## src/rtl/otf_pkg.sv

```systemverilog
// Shared definitions for the on-the-fly quotient converter.
// Holds the FSM state encoding, the signed-digit payload and decode constants,
// and the digit-count derivation. OTF_ROUND_EN adds one guard digit that is
// consumed by the final round-half-up step.
package otf_pkg;

  typedef enum logic [1:0] {
    ST_IDLE    = 2'd0,
    ST_CONVERT = 2'd1,
    ST_DONE    = 2'd2
  } state_t;

  // One signed quotient digit in plus/minus bit encoding.
  typedef struct packed {
    logic plus;
    logic minus;
  } sd_digit_t;

  // {plus, minus} codes; 2'b11 also decodes to zero.
  localparam logic [1:0] DIG_POS  = 2'b10;
  localparam logic [1:0] DIG_ZERO = 2'b00;
  localparam logic [1:0] DIG_NEG  = 2'b01;

`ifdef OTF_ROUND_EN
  localparam int unsigned ROUND_EXTRA = 1;
`else
  localparam int unsigned ROUND_EXTRA = 0;
`endif

  // Digits accepted per conversion (LAST).
  function automatic int unsigned last_count(input int unsigned digits);
    return digits + ROUND_EXTRA;
  endfunction

endpackage

```

## src/rtl/otf_quotient_converter_shift_pair.sv

```systemverilog
// otf_shift_pair: the Q / QM register pair of the on-the-fly conversion.
// Each step shifts one signed digit in as the new LSB, selecting the source
// register so that QM = Q - 1 is preserved and no carry chain is needed.
// Ports:
//   clk, asyn_reset  clock and synchronous active-high reset
//   init             load Q = 0, QM = -1
//   step             shift in digit (ignored when init is high)
//   digit            signed digit, plus/minus encoding
//   q_next_c         value Q takes at the next edge (combinational)
module otf_shift_pair
  import otf_pkg::*;
#(
  parameter int unsigned W = 65
) (
  input  logic         clk,
  input  logic         asyn_reset,
  input  logic         init,
  input  logic         step,
  input  sd_digit_t    digit,
  output logic [W-1:0] q_next_c
);

  logic [W-1:0] q;
  logic [W-1:0] qm;
  logic [W-1:0] q_nxt;
  logic [W-1:0] qm_nxt;

  // Digit update rule; the MSB falls off, width stays fixed.
  always_comb begin
    q_nxt  = q;
    qm_nxt = qm;
    if (init) begin
      q_nxt  = '0;
      qm_nxt = '1;
    end else if (step) begin
      case ({digit.plus, digit.minus})
        DIG_POS: begin
          q_nxt  = {q[W-2:0], 1'b1};
          qm_nxt = {q[W-2:0], 1'b0};
        end
        DIG_NEG: begin
          q_nxt  = {qm[W-2:0], 1'b1};
          qm_nxt = {qm[W-2:0], 1'b0};
        end
        default: begin
          q_nxt  = {q[W-2:0], 1'b0};
          qm_nxt = {qm[W-2:0], 1'b1};
        end
      endcase
    end
  end

  // Register pair.
  always_ff @(posedge clk) begin
    if (asyn_reset) begin
      q  <= '0;
      qm <= '1;
    end else begin
      q  <= q_nxt;
      qm <= qm_nxt;
    end
  end

  assign q_next_c = q_nxt;

endmodule

```

## src/rtl/otf_quotient_converter.sv

```systemverilog
// otf_quotient_converter: turns the MSD-first signed-digit quotient stream of
// the online divider into a two's-complement word using on-the-fly conversion.
// Optional macro OTF_ROUND_EN: accept one extra digit and round half up, with
// saturation on positive overflow; otherwise the result is truncated.
// Ports:
//   clk, asyn_reset        clock and synchronous active-high reset
//   enable                 global stall; low freezes all state
//   start                  begin (or restart) a conversion
//   digit_valid            q_plus / q_minus carry a digit
//   q_plus, q_minus        signed digit bits
//   digit_ready            digit accepted this cycle if valid (comb.)
//   quotient               result, value = quotient * 2^-DIGITS
//   quotient_valid         one-cycle pulse with a new quotient
//   busy                   conversion in progress
module otf_quotient_converter
  import otf_pkg::*;
#(
  parameter int unsigned DIGITS    = 64,
  parameter int unsigned CNT_WIDTH = 7
) (
  input  logic              clk,
  input  logic              asyn_reset,
  input  logic              enable,
  input  logic              start,
  input  logic              digit_valid,
  input  logic              q_plus,
  input  logic              q_minus,
  output logic              digit_ready,
  output logic [DIGITS:0]   quotient,
  output logic              quotient_valid,
  output logic              busy
);

  localparam int unsigned LAST = last_count(DIGITS);
  localparam int unsigned QW   = LAST + 1;

  state_t               state_q, state_d;
  logic [CNT_WIDTH-1:0] cnt_q, cnt_d;
  logic                 init_c;
  logic                 step_c;
  logic                 load_c;
  logic                 accept_c;
  logic [QW-1:0]        q_next_c;
  logic [DIGITS:0]      result_c;
  sd_digit_t            digit_c;

  assign digit_c     = '{plus: q_plus, minus: q_minus};
  // Depends only on state and enable, never on digit_valid.
  assign digit_ready = enable && (state_q == ST_CONVERT);
  assign accept_c    = digit_ready && digit_valid;

  // Next-state, counter and datapath controls; start overrides any digit.
  always_comb begin
    state_d = state_q;
    cnt_d   = cnt_q;
    init_c  = 1'b0;
    step_c  = 1'b0;
    load_c  = 1'b0;
    if (enable) begin
      case (state_q)
        ST_IDLE: begin
          if (start) begin
            state_d = ST_CONVERT;
            cnt_d   = '0;
            init_c  = 1'b1;
          end
        end
        ST_CONVERT: begin
          if (start) begin
            cnt_d  = '0;
            init_c = 1'b1;
          end else if (accept_c) begin
            step_c = 1'b1;
            cnt_d  = cnt_q + CNT_WIDTH'(1);
            if (cnt_q == CNT_WIDTH'(LAST - 1)) begin
              state_d = ST_DONE;
              load_c  = 1'b1;
            end
          end
        end
        ST_DONE: begin
          if (start) begin
            state_d = ST_CONVERT;
            cnt_d   = '0;
            init_c  = 1'b1;
          end else begin
            state_d = ST_IDLE;
          end
        end
        default: state_d = ST_IDLE;
      endcase
    end
  end

  // State, counter and registered outputs; enable low holds everything.
  always_ff @(posedge clk) begin
    if (asyn_reset) begin
      state_q        <= ST_IDLE;
      cnt_q          <= '0;
      quotient       <= '0;
      quotient_valid <= 1'b0;
      busy           <= 1'b0;
    end else if (enable) begin
      state_q        <= state_d;
      cnt_q          <= cnt_d;
      quotient_valid <= (state_d == ST_DONE);
      busy           <= (state_d == ST_CONVERT);
      if (load_c) quotient <= result_c;
    end
  end

  otf_shift_pair #(.W(QW)) u_pair (
    .clk        (clk),
    .asyn_reset (asyn_reset),
    .init       (init_c),
    .step       (step_c),
    .digit      (digit_c),
    .q_next_c   (q_next_c)
  );

`ifdef OTF_ROUND_EN
  // (Q + 1) >>> 1; only Q = max positive overflows, and it saturates.
  logic [QW-1:0] rnd_sum_c;
  assign rnd_sum_c = q_next_c + QW'(1);
  assign result_c  = (q_next_c == {1'b0, {(QW-1){1'b1}}}) ?
                     {1'b0, {DIGITS{1'b1}}} : rnd_sum_c[QW-1:1];
`else
  assign result_c  = q_next_c;
`endif

endmodule
```

## config.mk

```make
export PLATFORM = ihp-sg13g2
export DESIGN_NAME = otf_quotient_converter
export DESIGN_NICKNAME = d
export VERILOG_FILES = /design/src/rtl/otf_pkg.sv /design/src/rtl/otf_quotient_converter_shift_pair.sv /design/src/rtl/otf_quotient_converter.sv
export SDC_FILE = /design/constraint.sdc
export NUM_CORES = 1
export LEC_CHECK = 0
export BUFFER_PORTS_ARGS = -buffer_cell sg13g2_buf_2
export CAP_MARGIN = 20
export CORE_MARGIN = 25
export CORE_UTILIZATION = 54
export DETAILED_ROUTE_END_ITERATION = 7
export GPL_ROUTABILITY_DRIVEN = 0
export GPL_TIMING_DRIVEN = 1
export MAX_ROUTING_LAYER = Metal4
export PLACE_DENSITY = 0.87
export SLEW_MARGIN = 20
export SYNTH_ARGS = -nofsm -noshare
export SYNTH_HDL_FRONTEND = slang
export SYNTH_SLANG_ARGS = --single-unit
```

## constraint.sdc

```tcl
create_clock -name clk -period 1 [get_ports clk]
set_clock_uncertainty 0.05 [all_clocks]
set_input_delay 0.15 -clock clk [delete_from_list [all_inputs] [get_ports clk]]
set_output_delay 0.15 -clock clk [all_outputs]
set_load 0.01 [all_outputs]
```

==> impl_metrics.toml, run 1 <==
[final_layout]
final_layout_size_suffix_gt1_share_pct = 33.96
multi_input_comb_area_sq_um = 8667
postLayoutCellArea_sq_um = 28940
area.growth.synth_to_final_pct = 52.83
nFillCells = 884
postLayoutCoreUtil_pct = 83.69
final_net_count = 1590
diodes = 0
ff_latch_area_sq_um = 10000

[worst_setup_path]
worstPathBufferInverterCount = 5
critical_path.endpoint_type = "flop"
cp.arrival_ps = 1530
cp_top_family = "buffers and inverters"
slowest_delay_ps = 190
timing.critical_path.required_ps = 1110
crit_fanout = 8
critical-path-top-cell-by-count = "buf_8"
path_class = "reg2reg"
path_cells = "buf_2 -> nor2b_2 -> nand4_1 -> buf_1 -> buf_8 -> buf_8 -> buf_8 -> o21ai_1 -> a21oi_1"
worst_path_max_delay_cell = "dfrbpq_1"
crit_path_start_kind = "flop"

[timing]
finalCriticalPeriod_ps = 1424
timing.slew.headroom_pct = 91.10
setup_ws_ps = -423.7
fanout_violations = 0
worst-slew-pin-transition_ps = 223.1
finalCritPeriodShare_pct = 142.4
setup_violations_final = 205
hold_viol_final = 0
grt_setup_unrepaired = "yes"
clock.fmax_mhz = 702.4
drv_slew = 0

[synthesis]
postSynthCellCount = 1072
syn-mean-instance-area_sq_um = 17.67
cell_area_after_synthesis_sq_um = 18940
synth_seq_cells = 204
synth.largest_area_cell = "dfrbpq_1"
netlist.area_leader.share_pct = 52.77
yosys_warnings = 1
yosysMostFrequentCell = "dfrbpq_1"
netlist-cell-type-count = 30
yosys-top-cells-count = "dfrbpq_1, nand3_1, nor2_1"
yosys-top-cells-area = "dfrbpq_1, mux2_1, nand3_1, nor2_1, nand2_1"
dominantRegCellSynth = "dfrbpq_1"
seq_area_frac_synth_pct = 52.77

[route]
wl_microns = 63700
wire_per_inst_microns = 40.21
post_drt_via_cell_ratio = 7.116
drc_errors = 0
final_antenna_violating_net_count = 0
vias = 11270
first_iter_violations = 1053
drtPass1Iterations = 5

[global_route]
globalRouteTotalUtil_pct = 15.87
number_of_antenna_violations_at_the_first_check_in_global_routing = 0
grt_pass1_wl_microns = 74950
overflow_left_after_global_routing = 0
grt_start_max_net_pins = 9
grt_pass1_vias = 9998

[power_and_ir_drop]
intPower_mw = 16.20
max-vdd-ir-drop_mv = 7.848
cellLeakagePower_nw = 734.8
p_seq_share_pct = 54.7
comb_power_share_pct = 9.4
power_density_nw_per_um2 = 689.0
switchingPower_mw = 3.740
switching_share_pct = 18.76
power.total_mw = 19.94
power.clock.fraction_pct = 35.9

[clocking]
cts_root_buffer_type = "buf_8"
worstSkewPairLatency_ps = 310
cts_hold_buf = 0
clock_tree.htree_level_count = 2
cts_buffers = 31
clock_sinks = 204
clk_pin_slew_worst_paths_ps = 30
tritoncts = "built"
cts.path.max_buffers = 3

[place]
portBuffers = 74
hpwl_after_detailed_placement_microns = 27100
postPlaceCellArea_sq_um = 22730
placement.setup.worst_slack_ps = -240.7

[run_status]
status = "finished with violations"
violations = "negative setup slack"

[floorplanning]
fp.dieH_microns = 237.3
coreArea_sq_um = 34580
die-area_sq_um = 56300
rows = 49
top_level_pins = 75
tap_cells = 0
start_util_pct = 54.76
dieWidth_microns = 237.3

[min_path]
min_path_type = "in2reg"

[run]
maxCapViolations = 0
-- placed cells by master (no fill, tap or decap), types with 3 or more instances in the layout --
cell      instances
tiehi           204
dfrbpq_1        200
nand3_1         130
mux2_1          128
buf_16          105
buf_2           105
nor2_2           89
buf_1            89
buf_8            88
nand2_1          79
o21ai_1          74
a21oi_1          61
nor3_2           60
nand2_2          51
nor2_1           41
buf_4            22
a21oi_2          10
nand2b_1          7
inv_1             5
nand4_1           5
or3_1             4
nor3_1            4
dfrbpq_2          4
and3_1            3
xor2_1            3
-- layer usage --
layer	GRT usage [%]	up-vias	wire (microns)
Metal5	-	-	0
Metal4	1.321	0	9280
Metal3	14.78	1077	22670
Metal2	31.80	5509	31750
Metal1	-	4686	-
-- power groups by stage --
stage                     combinational, mW  clock (mW)  sequential (mW)
after CTS                              1.44        6.85             10.9
after global placement                 1.06           0             11.0
after global routing                   1.94        7.39             10.9
final                                  1.87        7.15             10.9
after detailed placement               1.09           0             11.0
after floorplan                       0.753           0             11.0
-- through the flow --
| step | std cells | hold WS, ps | setup TNS (ps) |
|---|---|---|---|
| 3_3_place_gp | 1458 | 240.1 | -26550 |
| 3_5_place_dp | 1458 | 246.2 | -31020 |
| 6_report | 1584 | 104.3 | -60690 |
| 5_1_grt | 1584 | 100.6 | -76400 |
| 2_1_floorplan | 1275 | 225.6 | -4053 |
| 4_1_cts | 1538 | 46.07 | -29060 |
-- worst min-delay path, stage by stage --
cell and delay [ps]:
buf_2 120, nor2b_1 60, o21ai_1 50, o21ai_1 40
-- what timing repair did --
item,CTS,global route
pin swaps,96,158
setup buffers,47,55
setup endpoints to repair,205,205
resized for setup,267,207
-- logic make-up after synthesis --
group	Yosys count	share of synthesized area, %
XOR/XNOR	3	0.2299
AO/OA/AOI/OAI	149	7.233
buffers and inverters	106	6.639
AND/OR/NAND/NOR	481	20.83
multiplexers	128	12.26
other	1	0.03832
flip-flops	204	52.77
-- registers in the layout, indices dropped and copies added, names as in the netlist --
signal and count:
busy 1, cnt_q 7, quotient 65, quotient_valid 1
state_q 2, u_pair.q 64, u_pair.qm 64
-- final timing paths --
path	from	to	slack, ps	cells past startpoint
worst min register to register	quotient[45]	quotient[45]	260	2
worst min-delay path	asyn_reset	state_q[0]	100	4
worst max register to register	state_q[1]	quotient[34]	-420	9
worst max-delay path	state_q[1]	quotient[34]	-420	9
-- area by class of cell --
cell class / instances / share of cell area (%)
Clock inverter: 1 / 0.03761
Sequential cell: 204 / 34.55
Tie cell: 204 / 5.115
Timing Repair Buffer: 376 / 25.46
Inverter: 5 / 0.09403
Clock buffer: 33 / 4.796
Multi-Input combinational cell: 761 / 29.95
Power figures use the tool's default switching activity.
==> inputs of run 2 (changes only) <==
Settings changed: CORE_UTILIZATION 54 to 65, PLACE_DENSITY 0.87 to 0.95.
Clock period 1 ns to 1.7 ns, I/O delays scaled along.
==> impl_metrics.toml, run 2 (same netlist as run 1, synthesis figures left out) <==
[run_status]
status = "completed"

[route]
detail_route.wirelength.metal2_microns = 21600
post_drt_via_cell_ratio = 6.473
wire_per_inst_microns = 28.44
metal4_length_microns = 3870
route.top_layer_used = "Metal4"
wl_microns = 41020
final_antenna_violating_net_count = 0
first_iter_violations = 749
vias = 9334
routed_wire_length_on_metal3_microns = 15550
drc_errors = 0
drtPass1Iterations = 4

[final_layout]
multi_input_comb_area_sq_um = 7680
diodes = 0
area.growth.synth_to_final_pct = 18.97
final_net_count = 1448
layout.cells.most_common_list = "dfrbpq_1, tiehi, buf_1"
largest_reg_flops = 65
postLayoutCellArea_sq_um = 22530
top_regs = "quotient (65), u_pair.q (64), u_pair.qm (64)"
ff_latch_area_sq_um = 9994
final_layout_size_suffix_gt1_share_pct = 9.362
nFillCells = 973
top_register = "quotient"

[min_path]
min_path_type = "in2reg"

[worst_setup_path]
r2r-end = "quotient[28]"
crit_fanout = 8
timing.reg2reg.worst_path_depth = 6
critPathCapture = "quotient[28]"
critical_path.endpoint_type = "flop"
crit_path_start_kind = "flop"
ff2ff_setup_slack_ps = 120
critical_path.startpoint = "cnt_q[2]"
timing.critical_path.required_ps = 1820
crit_reg_reg_startpoint = "cnt_q[2]"
path_class = "reg2reg"
cp.arrival_ps = 1700

[floorplanning]
fp.dieH_microns = 220.7
die-area_sq_um = 48710
coreArea_sq_um = 28260
tap_cells = 0
start_util_pct = 67.01
dieWidth_microns = 220.7
rows = 44
top_level_pins = 75

[clocking]
clock_sinks = 204
cts_buffers = 31
clk_pin_slew_worst_paths_ps = 30
worstSkewPairLatency_ps = 300
tritoncts = "built"
post_cts_resize_count = 0
clock_tree.htree_level_count = 2
post-cts-setup-buffer-count = 0
cts_root_buffer_type = "buf_8"
cts.path.max_buffers = 3
cts_hold_buf = 0

[global_route]
grt_pass1_wl_microns = 63840
overflow_left_after_global_routing = 0
grt_start_max_net_pins = 9
number_of_antenna_violations_at_the_first_check_in_global_routing = 0
grt_pass1_vias = 9195
globalRouteTotalUtil_pct = 15.37

[timing]
drv_slew = 0
finalCriticalPeriod_ps = 1583
tns_ps = 0
finalCritPeriodShare_pct = 93.15
grt_setup_unrepaired = "no"
timing.slew.headroom_pct = 86.09
hold_viol_final = 0
fanout_violations = 0
worst-slew-pin-transition_ps = 348.8
clock.fmax_mhz = 631.5
setup_violations_final = 0

[place]
postPlaceCellArea_sq_um = 21130
portBuffers = 74
hpwl_after_detailed_placement_microns = 27440

[run]
maxCapViolations = 0

[power_and_ir_drop]
max-vdd-ir-drop_mv = 5.220
power_density_nw_per_um2 = 489.0
cellLeakagePower_nw = 534.9
run 2: worst min path at each step:
stage	start	to	slack [ps]	depth (start not counted)
2_1_floorplan	u_pair.q[0]	u_pair.q[0]	230	2
3_3_place_gp	u_pair.q[0]	u_pair.q[0]	240	2
3_5_place_dp	quotient[15]	quotient[15]	250	2
4_1_cts	q_plus	quotient[0]	190	4
5_1_grt	asyn_reset	u_pair.qm[32]	210	3
6_report	asyn_reset	u_pair.qm[32]	210	3
run 2: area by class of cell:
type / count / area share (%)
repair buffers: 234 / 8.657
multi-input cells: 761 / 34.09
clock inverters: 1 / 0.04832
flip-flops and latches: 204 / 44.36
inverters: 5 / 0.1208
clock buffers: 33 / 6.160
tie cells: 204 / 6.571
run 2: power breakdown:
group          total [mW]  internal (mW)  switching (mW)
registers            6.42           6.38          0.0383
logic               0.580          0.226           0.354
clock network        4.02           2.60            1.42
total                11.0           9.20            1.81
run 2: stage by stage:
stage	cells	utilization [%]	total power [mW]	hold slack, ps	worst slack, ps
floorplan	1275	-	6.888	225.6	626.8
global placement	1408	74.78	6.971	238.7	218.5
detailed placement	1408	74.78	6.994	248.9	150.7
CTS	1442	79.73	10.98	190.6	162.0
global route	1442	79.73	11.23	210.3	23.39
finish	1442	79.73	11.02	214.6	116.5
run 2: worst max-delay path, cell delays in order (launching register included):
cell	delay [ps]
dfrbpq_1	230
and3_1	160
and3_1	250
buf_1	250
buf_1	230
nand3_1	170
a21oi_1	100
run 2: metal layers:
metal	vias up	global-route usage (%)
Metal3	565	14.75
Metal2	4380	30.06
Metal5	-	-
Metal4	0	1.489
Metal1	4389	-
==> inputs of run 3 (changes only) <==
Settings changed: CORE_UTILIZATION 65 to 45, PLACE_DENSITY 0.95 to 0.73.
==> impl_metrics.toml, run 3 (same netlist as run 1, synthesis figures left out) <==
[route]
wl_microns = 34290
first_iter_violations = 337
vias = 8154
drtPass1Iterations = 4
drc_errors = 0
final_antenna_violating_net_count = 0
post_drt_via_cell_ratio = 5.647
wire_per_inst_microns = 23.74

[worst_setup_path]
critical_path.endpoint_type = "flop"
cp.arrival_ps = 1580
slowest_delay_ps = 240
path_cells = "nor2b_2 -> nand4_1 -> buf_2 -> buf_2 -> buf_1 -> o21ai_1 -> a21oi_1"
critical_path.startpoint = "state_q[0]"
timing.critical_path.required_ps = 1820
crit_reg_reg_startpoint = "state_q[0]"
crit_fanout = 8
worst_path_max_delay_cell = "dfrbpq_1"
critical-path-top-cell-by-count = "buf_2"
crit_path_start_kind = "flop"
path_class = "reg2reg"

[global_route]
grt_pass1_wl_microns = 54330
overflow_left_after_global_routing = 0
grt_pass1_vias = 8640
number_of_antenna_violations_at_the_first_check_in_global_routing = 0
grt_start_max_net_pins = 9
globalRouteTotalUtil_pct = 9.426

[clocking]
post_cts_resize_count = 0
tritoncts = "built"
cts_hold_buf = 0
clk_pin_slew_worst_paths_ps = 30
clock_tree.htree_level_count = 2
cts.path.max_buffers = 3
cts_buffers = 31
clock_sinks = 204
post-cts-setup-buffer-count = 0
worstSkewPairLatency_ps = 300
cts_root_buffer_type = "buf_8"

[final_layout]
top_register = "quotient"
fin_cells = 1444
postLayoutCellArea_sq_um = 22650
largest_reg_flops = 65
layout.cells.most_common_list = "dfrbpq_1, tiehi, nand3_1, nor2_1, nand2_1"
final_layout_size_suffix_gt1_share_pct = 10.66
area.growth.synth_to_final_pct = 19.59
diodes = 0
postLayoutCoreUtil_pct = 55.29
top_regs = "quotient (65), u_pair.q (64), u_pair.qm (64)"
final_net_count = 1450

[power_and_ir_drop]
cellLeakagePower_nw = 1274
max-vdd-ir-drop_mv = 10.64
power_density_nw_per_um2 = 483.8

[place]
place_inst = 1410
hpwl_after_detailed_placement_microns = 26200
portBuffers = 74
postPlaceCellArea_sq_um = 21250
placement.setup.worst_slack_ps = 158.6

[min_path]
min_path_type = "in2reg"
holdCritStartpoint = "asyn_reset"

[floorplanning]
tap_cells = 0
top_level_pins = 75
start_util_pct = 46.23
coreArea_sq_um = 40970
die-area_sq_um = 65100
dieWidth_microns = 255.2
fp.dieH_microns = 255.2
rows = 53

[timing]
setup_violations_final = 0
tns_ps = 0
timing.slew.headroom_pct = 85.89
setup_ws_ps = 245.8
hold_viol_final = 0
fanout_violations = 0
drv_slew = 0
finalCriticalPeriod_ps = 1454
clock.fmax_mhz = 687.6
worst-slew-pin-transition_ps = 353.7
grt_setup_unrepaired = "no"
finalCritPeriodShare_pct = 85.54

[run_status]
status = "completed"

[run]
maxCapViolations = 0
-- run 3: worst max-delay path, delay by kind of cell, from the launching register on --
| kind | cells | cell delay, ps |
|---|---|---|
| AOI/OAI and AO/OA | 2 | 260 |
| buffers and inverters | 3 | 430 |
| and+or+nand+nor | 2 | 340 |
| DFF | 1 | 240 |
-- run 3: per-stage QoR --
step / hold slack (ps) / power (mW)
after floorplan: 225.6 / 6.888
after global placement: 242.3 / 6.993
after detailed placement: 248.6 / 6.999
after CTS: 82.06 / 11.00
after global routing: 78.60 / 11.24
final: 118.3 / 10.96
-- run 3: power breakdown --
group          switching [mW]  internal [mW]
Combinational           0.316          0.230
Clock                    1.40           2.60
Sequential             0.0342           6.38
-- run 3: path summary, 6_finish.rpt --
| kind | to | slack (ps) | cells past startpoint |
|---|---|---|---|
| worst max register to register | quotient[43] | 250 | 7 |
| worst max-delay path | quotient[43] | 250 | 7 |
| worst min-delay path | quotient[6] | 120 | 2 |
| worst min register to register | quotient[60] | 260 | 2 |
-- run 3: metal layers --
layer / GRT usage [%] / routed length [microns]
Metal5: - / 0
Metal4: 0.09304 / 608
Metal2: 17.08 / 18890
Metal3: 10.75 / 14790
-- run 3: area by class of cell --
cell class | instances | area, sq um
multi-input cells | 761 | 7680
clock inverters | 1 | 10.89
fillers | 2230 | 18320
inverters | 5 | 27.22
tie cells | 204 | 1481
repair buffers | 236 | 2068
flip-flops and latches | 204 | 9994
clock buffers | 33 | 1388
